===== config.mk =====
export PLATFORM = ihp-sg13g2
export DESIGN_NAME = gpio_cmd_ctrl
export DESIGN_NICKNAME = d
export VERILOG_FILES = /design/src/rtl/gpio_cmd_ctrl_pkg.sv /design/src/rtl/gpio_cmd_ctrl_led_sequencer.sv /design/src/rtl/gpio_cmd_ctrl.sv
export SDC_FILE = /design/constraint.sdc
export NUM_CORES = 1
export LEC_CHECK = 0
export BUFFER_PORTS_ARGS = -buffer_cell sg13g2_buf_2
export CORE_ASPECT_RATIO = 1.1
export CORE_MARGIN = 25
export CORE_UTILIZATION = 49
export CTS_CLUSTER_DIAMETER = 50
export DETAILED_ROUTE_END_ITERATION = 16
export GPL_ROUTABILITY_DRIVEN = 1
export PLACE_DENSITY = 0.74
export SETUP_SLACK_MARGIN = 0.4
export SYNTH_ARGS = -nofsm -noshare
export SYNTH_HDL_FRONTEND = slang
export SYNTH_SLANG_ARGS = --single-unit

===== constraint.sdc =====
create_clock -name i_clk -period 3.8 [get_ports i_clk]
set_input_delay 0.19 -clock i_clk [delete_from_list [all_inputs] [get_ports i_clk]]
set_output_delay 0.19 -clock i_clk [all_outputs]
set_load 0.05 [all_outputs]

===== src/rtl/gpio_cmd_ctrl_pkg.sv =====
// Shared definitions for the GPIO command controller: GPIO word fields,
// opcodes, LED sequencer modes and command FSM states.
package gpio_cmd_ctrl_pkg;

  localparam int STROBE_BIT = 31;
  localparam int OPC_MSB    = 23;
  localparam int OPC_LSB    = 16;
  localparam int DATA_MSB   = 15;
  localparam int DATA_LSB   = 0;
  localparam int ACK_BIT    = 31;
  localparam int ERR_BIT    = 30;

  localparam int NB_OPC  = OPC_MSB - OPC_LSB + 1;
  localparam int NB_DATA = DATA_MSB - DATA_LSB + 1;

  localparam logic [NB_OPC-1:0] OP_NOP          = 8'h00;
  localparam logic [NB_OPC-1:0] OP_WR_PATTERN   = 8'h01;
  localparam logic [NB_OPC-1:0] OP_WR_PERIOD_LO = 8'h02;
  localparam logic [NB_OPC-1:0] OP_WR_PERIOD_HI = 8'h03;
  localparam logic [NB_OPC-1:0] OP_WR_MODE      = 8'h04;
  localparam logic [NB_OPC-1:0] OP_RD_SW        = 8'h05;
  localparam logic [NB_OPC-1:0] OP_RD_STATUS    = 8'h06;

  typedef enum logic [1:0] {
    MODE_STATIC = 2'd0,
    MODE_ROT_L  = 2'd1,
    MODE_ROT_R  = 2'd2,
    MODE_BLINK  = 2'd3
  } mode_e;

  typedef enum logic [1:0] {
    ST_IDLE     = 2'd0,
    ST_EXEC     = 2'd1,
    ST_ACK_WAIT = 2'd2
  } state_e;

endpackage


===== src/rtl/gpio_cmd_ctrl_led_sequencer.sv =====
// Prescaled RGB LED pattern engine: a period counter that emits one tick per
// period+1 cycles and rotates or blinks the current pattern on each tick.
module led_sequencer
  import gpio_cmd_ctrl_pkg::*;
#(
  parameter int NB_RGB    = 3,
  parameter int NB_PAT    = 12,
  parameter int NB_PERIOD = 32
) (
  input  logic                 clk,
  input  logic                 rst_n,
  input  logic                 load,
  input  logic                 restart,
  input  logic [NB_PAT-1:0]    pattern,
  input  mode_e                mode,
  input  logic                 run,
  input  logic [NB_PERIOD-1:0] period,
  output logic [NB_PAT-1:0]    cur,
  output logic                 tick
);

  logic [NB_PERIOD-1:0] cnt;
  logic                 active;
  logic                 wrap;
  logic [NB_PAT-1:0]    cur_step;

  assign active = run && (mode != MODE_STATIC);
  // >= rather than == keeps the counter bounded even if period shrinks mid-count.
  assign wrap   = active && (cnt >= period);

  // NOTE: every combinational output gets a default first so no latch is inferred.
  always_comb begin
    cur_step = cur;
    case (mode)
      MODE_ROT_L: cur_step = {cur[NB_PAT-NB_RGB-1:0], cur[NB_PAT-1:NB_PAT-NB_RGB]};
      MODE_ROT_R: cur_step = {cur[NB_RGB-1:0], cur[NB_PAT-1:NB_RGB]};
      MODE_BLINK: cur_step = (cur == pattern) ? '0 : pattern;
      default:    cur_step = cur;
    endcase
  end

  // Command updates take priority over a coincident tick, which is dropped.
  always_ff @(posedge clk or negedge rst_n) begin
    if (!rst_n) begin
      cnt  <= '0;
      cur  <= '0;
      tick <= 1'b0;
    end else if (load) begin
      cnt  <= '0;
      cur  <= pattern;
      tick <= 1'b0;
    end else if (restart) begin
      cnt  <= '0;
      cur  <= active ? cur : pattern;
      tick <= 1'b0;
    end else if (!active) begin
      cnt  <= '0;
      cur  <= pattern;
      tick <= 1'b0;
    end else if (wrap) begin
      cnt  <= '0;
      cur  <= cur_step;
      tick <= 1'b1;
    end else begin
      cnt  <= cnt + 1'b1;
      tick <= 1'b0;
    end
  end

endmodule


===== src/rtl/gpio_cmd_ctrl.sv =====
// Command controller between the MicroBlaze GPIO word and the board LEDs and
// switches: strobe/ack command FSM, LED registers, switch synchroniser, readback.
module gpio_cmd_ctrl
  import gpio_cmd_ctrl_pkg::*;
#(
  parameter int NB_GPIOS       = 32,
  parameter int NB_SWITCHES    = 4,
  parameter int NB_RGB         = 3,
  parameter int N_RGB_LEDS     = 4,
  parameter int NB_PAT         = NB_RGB * N_RGB_LEDS,
  parameter int NB_PERIOD      = 32,
  parameter int DEFAULT_PERIOD = 50_000_000
) (
  input  logic                   i_clk,
  input  logic                   i_reset,
  input  logic [NB_GPIOS-1:0]    i_gpo,
  input  logic [NB_SWITCHES-1:0] i_sw,
  output logic [NB_GPIOS-1:0]    o_gpi,
  output logic [NB_PAT-1:0]      o_leds_rgb,
  output logic                   o_seq_tick
);

  // Strobe bit resets high so a strobe held across reset does not look like a new edge.
  localparam logic [NB_GPIOS-1:0] GPO_RESET = NB_GPIOS'(1) << STROBE_BIT;

  logic [NB_GPIOS-1:0]    gpo_q;
  logic                   gpo_prev_strobe;
  logic                   rise;
  logic [NB_SWITCHES-1:0] sw_meta;
  logic [NB_SWITCHES-1:0] sw_sync;

  state_e                 state_q, state_d;
  logic [NB_OPC-1:0]      opc_q;
  logic [NB_DATA-1:0]     data_q;

  logic                   ack_q, ack_d;
  logic                   err_q, err_d;
  logic [NB_DATA-1:0]     rdata_q, rdata_d;
  logic [NB_PAT-1:0]      pattern_q, pattern_d;
  mode_e                  mode_q, mode_d;
  logic                   run_q, run_d;
  logic [NB_PERIOD-1:0]   period_q, period_d;
  logic [NB_DATA-1:0]     shadow_lo_q, shadow_lo_d;
  logic                   seq_load, seq_restart;
  logic [NB_PAT-1:0]      cur;

  assign rise = gpo_q[STROBE_BIT] & ~gpo_prev_strobe;

  // NOTE: sequential state uses non-blocking assignments only, so every register samples pre-edge values.
  always_ff @(posedge i_clk or negedge i_reset) begin
    if (!i_reset) begin
      gpo_q           <= GPO_RESET;
      gpo_prev_strobe <= 1'b1;
      sw_meta         <= '0;
      sw_sync         <= '0;
    end else begin
      gpo_q           <= i_gpo;
      gpo_prev_strobe <= gpo_q[STROBE_BIT];
      sw_meta         <= i_sw;
      sw_sync         <= sw_meta;
    end
  end

  always_ff @(posedge i_clk or negedge i_reset) begin
    if (!i_reset) state_q <= ST_IDLE;
    else          state_q <= state_d;
  end

  always_comb begin
    state_d = state_q;
    case (state_q)
      ST_IDLE:     if (rise) state_d = ST_EXEC;
      ST_EXEC:     state_d = ST_ACK_WAIT;
      ST_ACK_WAIT: if (!gpo_q[STROBE_BIT]) state_d = ST_IDLE;
      default:     state_d = ST_IDLE;
    endcase
  end

  always_comb begin
    ack_d       = ack_q;
    err_d       = err_q;
    rdata_d     = rdata_q;
    pattern_d   = pattern_q;
    mode_d      = mode_q;
    run_d       = run_q;
    period_d    = period_q;
    shadow_lo_d = shadow_lo_q;
    seq_load    = 1'b0;
    seq_restart = 1'b0;
    case (state_q)
      ST_EXEC: begin
        ack_d   = 1'b1;
        err_d   = 1'b0;
        rdata_d = '0;
        case (opc_q)
          OP_NOP: ;
          OP_WR_PATTERN: begin
            pattern_d = data_q[NB_PAT-1:0];
            seq_load  = 1'b1;
          end
          OP_WR_PERIOD_LO: shadow_lo_d = data_q;
          OP_WR_PERIOD_HI: begin
            period_d    = {data_q[NB_PERIOD-17:0], shadow_lo_q};
            seq_restart = 1'b1;
          end
          OP_WR_MODE: begin
            mode_d   = mode_e'(data_q[1:0]);
            run_d    = data_q[2];
            seq_load = 1'b1;
          end
          OP_RD_SW:     rdata_d = NB_DATA'(sw_sync);
          OP_RD_STATUS: rdata_d = {1'b0, run_q, mode_q, 12'(cur)};
          default:      err_d = 1'b1;
        endcase
      end
      ST_ACK_WAIT: if (!gpo_q[STROBE_BIT]) ack_d = 1'b0;
      default: ;
    endcase
  end

  always_ff @(posedge i_clk or negedge i_reset) begin
    if (!i_reset) begin
      opc_q       <= '0;
      data_q      <= '0;
      ack_q       <= 1'b0;
      err_q       <= 1'b0;
      rdata_q     <= '0;
      pattern_q   <= '0;
      mode_q      <= MODE_STATIC;
      run_q       <= 1'b0;
      period_q    <= NB_PERIOD'(DEFAULT_PERIOD);
      shadow_lo_q <= '0;
    end else begin
      if (state_q == ST_IDLE && rise) begin
        opc_q  <= gpo_q[OPC_MSB:OPC_LSB];
        data_q <= gpo_q[DATA_MSB:DATA_LSB];
      end
      ack_q       <= ack_d;
      err_q       <= err_d;
      rdata_q     <= rdata_d;
      pattern_q   <= pattern_d;
      mode_q      <= mode_d;
      run_q       <= run_d;
      period_q    <= period_d;
      shadow_lo_q <= shadow_lo_d;
    end
  end

  // The sequencer sees next-state register values so a write takes effect on its own EXEC edge.
  led_sequencer #(
    .NB_RGB   (NB_RGB),
    .NB_PAT   (NB_PAT),
    .NB_PERIOD(NB_PERIOD)
  ) u_led_sequencer (
    .clk    (i_clk),
    .rst_n  (i_reset),
    .load   (seq_load),
    .restart(seq_restart),
    .pattern(pattern_d),
    .mode   (mode_d),
    .run    (run_d),
    .period (period_d),
    .cur    (cur),
    .tick   (o_seq_tick)
  );

  assign o_leds_rgb = cur;

  always_comb begin
    o_gpi                    = '0;
    o_gpi[ACK_BIT]           = ack_q;
    o_gpi[ERR_BIT]           = err_q;
    o_gpi[DATA_MSB:DATA_LSB] = rdata_q;
  end

endmodule


==> results.toml, run 1 <==
[clock_tree]
cts.path.max_buffers = 3
htree_levels = 5
clk_latency_ns = 0.37
cts_root_buffer = "buf_8"
cts_tree = "done"
cts_buffers = 49
clk_pin_slew_ns = 0.03
cts_sinks = 185

[routing]
wl_per_cell_um = 29.5
ant_nets = 0
routed_wirelength_um = 33200
via_per_inst = 6.77
drt_iter0_markers = 501
first_pass_iters = 4
drc_errors = 0
via_count = 7623

[sta]
final-setup-viol-count = 0
rsz0062_at_grt = "no"
worst_slew_pin_slew_ns = 0.701
relSlewSlack_pct = 72.0
finalSetupTns_ns = 0
min_period_over_period_pct = 77.8
drv_fanout = 1
layout_min_cycle_time_ns = 2.96
hold_viol = 0
fmax_ghz = 0.338
fin_worst_skew_ns = 0.00753
drv_slew = 0
fin_ws_ns = 0.843

[synth]
netlist_area_mm2 = 0.0172
synthMuxAreaShare_pct = 5.27
ys_seq_area_share_pct = 52.7
yosys.area_share.simple_pct = 18.0
ys.flop_type = "dfrbpq_1"
synth_comb_area_leader = "simple AND/OR/NAND/NOR gates"
yosysUniqueCellTypes = 39
syn_inst = 983
synth-compound-area-share_pct = 11.6
synth_xor_area_share_pct = 3.80
synth-warning-count = 1
ys_ff_latch = 185
synth.avg_cell_area_um2 = 17.5

[setup_path]
path_class = "register to register"
worst_path_max_delay_cell = "a221oi_1"
start_kind = "register"
crit_arrival_ns = 3.21
path_buf_inv = 4
critPathRequiredTime_ns = 4.05
cp-end-kind = "register"
cp_top_family = "simple AND/OR/NAND/NOR gates"
slowest_delay_ns = 0.28
cp_max_fo = 8
path_common_cell = "buf_1"
crit_chain = "or4_1 > or2_1 > buf_1 > buf_1 > nor4_1 > nor4_1 > a221oi_1 > nand4_1 > a21oi_1 > o21ai_1 > a21oi_2 > buf_1 > buf_1 > and2_1"

[floorplan]
row_count = 51
start_util_pct = 50.1
num_io_pins = 83
taps = 0
die_area_mm2 = 0.0564
core_area_mm2 = 0.0343
die_height_um = 247
dieWidth_um = 229

[final_layout]
fin_nets = 1159
drive_gt1_share_pct = 11.5
n_antenna_cell = 0
syn_to_final_growth_pct = 13.2
final_area_mm2 = 0.0195

[placement]
pre_cts_slack_ns = 0.732
dpl_cell_area_mm2 = 0.0174
port_buffers = 60
dp.final_hpwl_um = 24100
gp_congestion = 0.495

[grt]
antenna_found_initial = 0
grt_max_degree = 17
grt_pass1_wl_um = 52400
grt.overflow.total = 0
groute.usage.overall_pct = 7.94
grt_pass1_vias = 7574

[pwr]
peakVddDrop_mv = 6.73
powerDensity_mw_per_mm2 = 263
power.switching_uw = 920
switching_share_pct = 17.9
leakagePower_nw = 1070
pwr-share-seq_pct = 56.8
clkPwrFrac_pct = 36.2
p_int_mw = 4.21
pwr-share-comb_pct = 7.0

[run]
maxCapViolCount = 0

[hold_path]
hp-class = "primary input to async pin"

[run_status]
status = "finished, violations left"
violations = "max-fanout violations"
==> layout by cell type (no fill, tap or decap), types with 29 or more instances in the layout <==
cell type and count:
buf_2 61, buf_8 34, and2_1 35, a221oi_1 34, dfrbpq_1 185, o21ai_1 62, inv_1 71, a21oi_1 59
nand2_1 65, dlygate4sd3_1 29, nor2_1 58, nand3_1 32, buf_1 95, nand4_1 30, mux2_1 50
==> path summary, 6_finish.rpt <==
check	startpoint	to	slack [ns]	cells after the start
min reg2reg	sw_meta[3]	sw_sync[3]	0.19	0
min	i_reset	gpo_q[22]	0.05	1
max	opc_q[6]	u_led_sequencer.cnt[22]	0.84	14
min in group i_clk	sw_meta[3]	sw_sync[3]	0.19	0
max in group asynchronous	i_reset	u_led_sequencer.cnt[1]	2.71	5
max reg2reg	opc_q[6]	u_led_sequencer.cnt[22]	0.84	14
==> layout make-up <==
cell class / instances / area [µm²]
multi-input combinational: 618 / 6650
inverter: 65 / 356
clock buffer: 49 / 1500
fill: 1740 / 14900
sequential: 185 / 9060
clock inverter: 7 / 38.1
timing repair buffer: 187 / 1750
tie: 15 / 109
==> metrics by stage <==
stage / utilization (%) / hold slack, ns / instances / power, mW
finish: 56.7 / 0.0544 / 1126 / 5.13
global route: 56.7 / 0.0251 / 1126 / 5.27
CTS: 56.5 / 0.0299 / 1121 / 5.14
detailed placement: 50.7 / 0.184 / 1036 / 3.27
global placement: 50.7 / 0.184 / 1036 / 3.26
floorplan: - / 0.184 / 997 / 3.15
==> layer usage <==
metal   wire length [µm]  share of wire, %  vias to the layer above  GRT usage [%]
Metal1                 -                 -                     3782              -
Metal2             17400                52                     3546           20.6
Metal3             13700                41                      290           11.6
Metal4              2020               6.1                        5          0.422
Metal5                42              0.13                        -              0
==> cells by family after synthesis <==
logic type | Yosys count
other | 1
and+or+nand+nor | 333
buffers and inverters | 179
muxes | 50
AOI/OAI and AO/OA | 190
xor gates and xnor gates | 45
DFF | 185
==> synth_stat cells, types with 30 or more instances <==
library cell	n	area, µm²
a21oi_1	59	535
and2_1	35	318
a221oi_1	34	494
buf_1	76	552
nand3_1	32	290
nand4_1	30	327
nand2_1	65	472
nor2_1	58	421
o21ai_1	62	562
mux2_1	50	907
inv_1	64	348
dfrbpq_1	185	9060
==> state kept, by name, indices dropped and copies added, names as in the netlist <==
name / count
u_led_sequencer.tick: 1
ack_q: 1
rdata_q: 15
period_q: 32
state_q: 2
u_led_sequencer.cur: 12
shadow_lo_q: 16
gpo_prev_strobe: 1
pattern_q: 12
err_q: 1
run_q: 1
u_led_sequencer.cnt: 32
opc_q: 8
sw_meta: 4
data_q: 16
mode_q: 2
gpo_q: 25
sw_sync: 4
==> repair_timing <==
item                                   CTS  global route
endpoints found under the hold margin   29             0
setup buffers                            0             5
hold buffers                            29             0
setup endpoints to repair                0             7
gates resized for setup                  0             1
==> power by group through the flow <==
stage | logic, mW | registers (mW) | clock network (mW)
2_1_floorplan | 0.260 | 2.89 | 0
3_3_place_gp | 0.322 | 2.94 | 0
3_5_place_dp | 0.329 | 2.94 | 0
4_1_cts | 0.350 | 2.92 | 1.87
5_1_grt | 0.387 | 2.93 | 1.95
6_report | 0.356 | 2.92 | 1.86
Note: power is estimated with default switching activity, not from simulation.
==> run 2: changes to the inputs <==
PLACE_DENSITY = 0.77   (was 0.74)
clock period = 2.4 ns   (was 3.8 ns; I/O delays follow)
==> run 2 against run 1 <==
Die area unchanged. Critical endpoint is now u_led_sequencer.cur[4]. Clock-buffer cell count unchanged. Power up 61%. Critical path type unchanged. Clock power up 60%. First-iteration DRC count up 37%. Routed wire length up 12%. Highest routed layer unchanged. The run ends with max-fanout violations, negative setup slack unresolved. Fmax up 23%. Sequential share of layout area down 3.3 points. Largest cell class unchanged.
==> results.toml, run 2 (same netlist as run 1, synthesis figures left out) <==
[clock_tree]
htree_levels = 5
clk_pin_slew_ns = 0.03
clk_latency_ns = 0.39
cts_buffers = 49
cts_tree = "done"
cts_sinks = 185
cts_root_buffer = "buf_8"
cts.path.max_buffers = 3

[routing]
via_per_inst = 6.69
via_count = 8229
ant_nets = 0
first_pass_iters = 6
drt_iter0_markers = 684
wl_per_cell_um = 30.2
routed_wirelength_um = 37100
drc_errors = 0

[grt]
grtUsagemetal4_pct = 1.10
antenna_found_initial = 0
grt.overflow.total = 0
use_metal3_pct = 11.6
grt_pass1_wl_um = 56300
grt_pass1_vias = 7981
grt_util_metal2_pct = 22.8
grt_max_degree = 17
busiest_layer = "Metal2"
groute.usage.overall_pct = 8.57

[run_status]
status = "finished, violations left"
violations = "max-fanout violations, negative setup slack"

[sta]
drv_fanout = 1
final-setup-viol-count = 2
finalSetupTns_ns = -0.00355
relSlewSlack_pct = 81.6
layout_min_cycle_time_ns = 2.40
rsz0062_at_grt = "yes"
worst_slew_pin_slew_ns = 0.461
fin_worst_skew_ns = 0.0318
fmax_ghz = 0.416
min_period_over_period_pct = 100
drv_slew = 0
hold_viol = 0
fin_ws_ns = -0.00351

[setup_path]
rrSetupSlack_ns = -0.004
reg2reg_depth = 14
path_class = "register to register"
cp_max_fo = 8
slowest_delay_ns = 0.28
start_kind = "register"
worst_path_max_delay_cell = "or4_1"
crit_arrival_ns = 2.64
critPathRequiredTime_ns = 2.64
crit_chain = "or4_1 > or3_1 > nor3_2 > buf_8 > mux2_2 > a22oi_1 > o21ai_1 > o21ai_1 > buf_2 > a221oi_1 > buf_2 > a21o_2 > buf_8 > a221oi_1"
r2r_start = "opc_q[5]"
r2r_end = "u_led_sequencer.cur[4]"
cp-end-kind = "register"

[floorplan]
row_count = 51
taps = 0
dieWidth_um = 229
start_util_pct = 50.1
num_io_pins = 83
die_height_um = 247
die_area_mm2 = 0.0564
core_area_mm2 = 0.0343

[final_layout]
final_core_util_pct = 61.1
n_antenna_cell = 0
layout_commonest_cell = "dfrbpq_1"
layout_common_cells = "dfrbpq_1 (182), buf_1 (142), buf_2 (86)"
fin_nets = 1263
syn_to_final_growth_pct = 21.8
drive_gt1_share_pct = 17.6
top_regs = "period_q x32, u_led_sequencer.cnt x32, gpo_q x25"

[pwr]
pwr-share-seq_pct = 55.6
powerDensity_mw_per_mm2 = 395
peakVddDrop_mv = 4.62
total_power_mw = 8.27
pwr-share-comb_pct = 8.5
p_int_mw = 6.73
power.switching_mw = 1.54
clkPwrFrac_pct = 36.0
leakagePower_nw = 1020
switching_share_pct = 18.7

[hold_path]
hold_depth = 0
hp-class = "register to register"
hold-path-endpoint = "sw_sync[1]"
worstHoldStart = "sw_meta[1]"

[placement]
port_buffers = 60
dp.final_hpwl_um = 25400
gp_congestion = 0.507

[run]
maxCapViolCount = 0
## run 2: area by class of cell
cell class                      count  area, µm²
Clock inverter                      7       38.1
Fill cell                        1563      13400
Timing Repair Buffer              291       3080
Tie cell                           15        109
Clock buffer                       49       1500
Multi-Input combinational cell    618       6800
Inverter                           65        359
Sequential cell                   185       9070
## run 2: how the worst max path moves through the flow
stage / startpoint / end / cells after the start
detailed placement: state_q[1] / u_led_sequencer.cur[10] / 14
global route: opc_q[5] / u_led_sequencer.cnt[17] / 14
floorplan: opc_q[6] / u_led_sequencer.cur[10] / 15
global placement: state_q[1] / u_led_sequencer.cur[10] / 14
CTS: opc_q[5] / u_led_sequencer.cur[4] / 15
finish: opc_q[5] / u_led_sequencer.cur[4] / 14
## run 2: metrics by stage
step	cells	setup WS (ns)	hold slack (ns)	instance area (µm²)
2_1_floorplan	997	0.273	0.152	17300
3_3_place_gp	1096	-0.0442	0.185	18100
3_5_place_dp	1096	-0.0817	0.184	18100
4_1_cts	1209	0.123	0.183	20500
5_1_grt	1230	-0.118	0.149	21000
6_report	1230	-0.00351	0.191	21000
## run 2: what timing repair did
action,4_1_cts,5_1_grt
hold endpoints to repair,32,0
hold buffers,30,0
setup buffers,27,21
setup endpoints to repair,45,45
pin swaps,35,26
gates resized for setup,36,30
## run 2: power groups by stage
stage	Sequential, mW	Combinational [mW]	Clock, mW
after floorplan	4.57	0.412	0
after global placement	4.62	0.581	0
after detailed placement	4.63	0.594	0
after CTS	4.59	0.656	2.97
after global routing	4.61	0.757	3.14
final	4.60	0.702	2.97
## run 2: critical path: cells and delay by family, from the launching register on
| kind | cells | cell delay (ns) |
|---|---|---|
| AO/OA/AOI/OAI | 6 | 0.72 |
| multiplexers | 1 | 0.20 |
| flip-flops | 1 | 0.18 |
| buffers and inverters | 4 | 0.48 |
| AND/OR/NAND/NOR | 3 | 0.66 |
## run 2: layer usage
layer   up-vias  wire (µm)
Metal3      430      14100
Metal4       10       3070
Metal5        -         31
Metal2     3798      19900
Metal1     3991          -
==> run 3: changes to the inputs <==
CELL_PAD_IN_SITES_DETAIL_PLACEMENT = 0   (was not set)
CELL_PAD_IN_SITES_GLOBAL_PLACEMENT = 1   (was not set)
CORE_UTILIZATION = 44   (was 49)
PLACE_DENSITY = 0.82   (was 0.77)
SKIP_CTS_REPAIR_TIMING = 1   (was not set)
==> run 3 against run 2 <==
The run ends with max-fanout violations unresolved. Register-to-register slack better by 0.09 ns. Worst hold slack worse by 0.0016 ns. Core utilization shrank 6.2 points. Die area up 8.9%. Clock skew decreased by 0.024 ns. Final cell count stayed put. Largest power group unchanged. Highest routed layer unchanged.
==> results.toml, run 3 (same netlist as run 1, synthesis figures left out) <==
[run]
maxCapViolCount = 0

[setup_path]
cp-end-kind = "register"
start_kind = "register"
path_buf_inv = 8
r2r_end = "u_led_sequencer.cur[4]"
cp_max_fo = 8
crit_chain = "or4_1 > buf_2 > nor2_2 > buf_8 > buf_1 > buf_8 > a221oi_1 > or3_1 > a22oi_1 > o21ai_1 > o21ai_1 > buf_2 > buf_1 > o21ai_1 > buf_4 > a21o_2 > buf_8 > a221oi_1"
r2r_start = "opc_q[5]"
reg2reg_depth = 18
worst_path_max_delay_cell = "or4_1"
path_class = "register to register"
critPathRequiredTime_ns = 2.62
cp_top_family = "buffers and inverters"
crit_arrival_ns = 2.53
slowest_delay_ns = 0.24
rrSetupSlack_ns = 0.09

[hold_path]
hold_depth = 0
hold-path-endpoint = "sw_sync[0]"
worstHoldStart = "sw_meta[0]"
hp-class = "register to register"

[sta]
hold_viol = 0
worst_slew_pin_slew_ns = 0.510
drv_slew = 0
whs_ns = 0.190
layout_min_cycle_time_ns = 2.31
drv_fanout = 1
fmax_ghz = 0.433
relSlewSlack_pct = 79.7
min_period_over_period_pct = 96.3
rsz0062_at_grt = "yes"
fin_worst_skew_ns = 0.00815
final-setup-viol-count = 0

[floorplan]
start_util_pct = 44.9
die_height_um = 257
core_area_mm2 = 0.0383
die_area_mm2 = 0.0614
taps = 0
dieWidth_um = 239
row_count = 54
num_io_pins = 83

[final_layout]
top_regs = "period_q x32, u_led_sequencer.cnt x32, gpo_q x25"
n_antenna_cell = 0
drive_gt1_share_pct = 17.8
syn_to_final_growth_pct = 22.1
layout_commonest_cell = "dfrbpq_1"
layout_common_cells = "dfrbpq_1 (181), buf_1 (137), buf_2 (85)"
final_cells = 1230
fin_nets = 1263

[routing]
via_count = 7801
via_per_inst = 6.34
drt_iter0_markers = 466
routed_wirelength_um = 35000
wl_per_cell_um = 28.4
first_pass_iters = 5
drc_errors = 0
ant_nets = 0

[placement]
gp_congestion = 0.514
dp.final_hpwl_um = 25900
port_buffers = 60
dp_cells = 1113

[clock_tree]
htree_levels = 5
clk_pin_slew_ns = 0.03
cts.path.max_buffers = 3
cts_buffers = 49
clk_latency_ns = 0.37
cts_tree = "done"
cts_sinks = 185
cts_root_buffer = "buf_8"

[grt]
grt_pass1_wl_um = 53000
grt_max_degree = 17
groute.usage.overall_pct = 7.33
grt_pass1_vias = 7745
antenna_found_initial = 0
grt.overflow.total = 0

[run_status]
violations = "max-fanout violations"
status = "finished, violations left"

[pwr]
peakVddDrop_mv = 4.66
powerDensity_mw_per_mm2 = 391
leakagePower_nw = 1250
run 3: cell count changes in the layout (fill, tap and decap cells not counted), moves of 2 or more:
cell     before  now
buf_1       142  137
buf_8        53   58
mux2_1       46   50
mux2_2        4    0
nand2_1      65   62
nand2_2       1    4
a21oi_1      50   52
a21oi_2      12   10
buf_4         9   11
run 3: worst max-delay path by stage:
stage,from,to,slack (ns),depth (start not counted)
after global routing,opc_q[5],u_led_sequencer.cur[6],-0.09,19
final,opc_q[5],u_led_sequencer.cur[4],0.09,18
after CTS,state_q[0],u_led_sequencer.cur[9],-0.07,16
after floorplan,opc_q[6],u_led_sequencer.cur[10],0.27,15
after global placement,state_q[0],u_led_sequencer.cur[6],-0.003,16
after detailed placement,state_q[0],u_led_sequencer.cur[9],-0.03,16
run 3: area by class of cell:
cell class	count	area [µm²]
inverter	65	361
timing repair buffer	291	3140
fill	1973	17300
clock buffer	49	1500
tie	15	109
multi-input combinational	618	6790
clock inverter	7	38.1
sequential	185	9070
run 3: where the power goes:
group / internal [mW] / switching, mW
Combinational: 0.280 / 0.385
Clock: 1.99 / 0.954
Sequential: 4.45 / 0.150
run 3: routing by layer:
| layer | vias to the layer above | GRT usage, % | wire length [µm] |
|---|---|---|---|
| Metal5 | - | 0 | 51 |
| Metal4 | 10 | 0.0782 | 1600 |
| Metal3 | 246 | 11.0 | 14400 |
| Metal2 | 3551 | 19.2 | 19000 |
| Metal1 | 3994 | - | - |
run 3: metrics by stage:
step	power (mW)	setup TNS, ns	utilization, %	setup slack (ns)	area [µm²]
detailed placement	5.23	-0.121	47.7	-0.0327	18300
global route	8.44	-0.883	54.9	-0.0903	21000
CTS	8.16	-0.399	51.8	-0.0704	19800
floorplan	4.99	0	-	0.273	17300
finish	8.21	0	54.9	0.0885	21000
global placement	5.22	-0.00280	47.7	-0.00280	18300
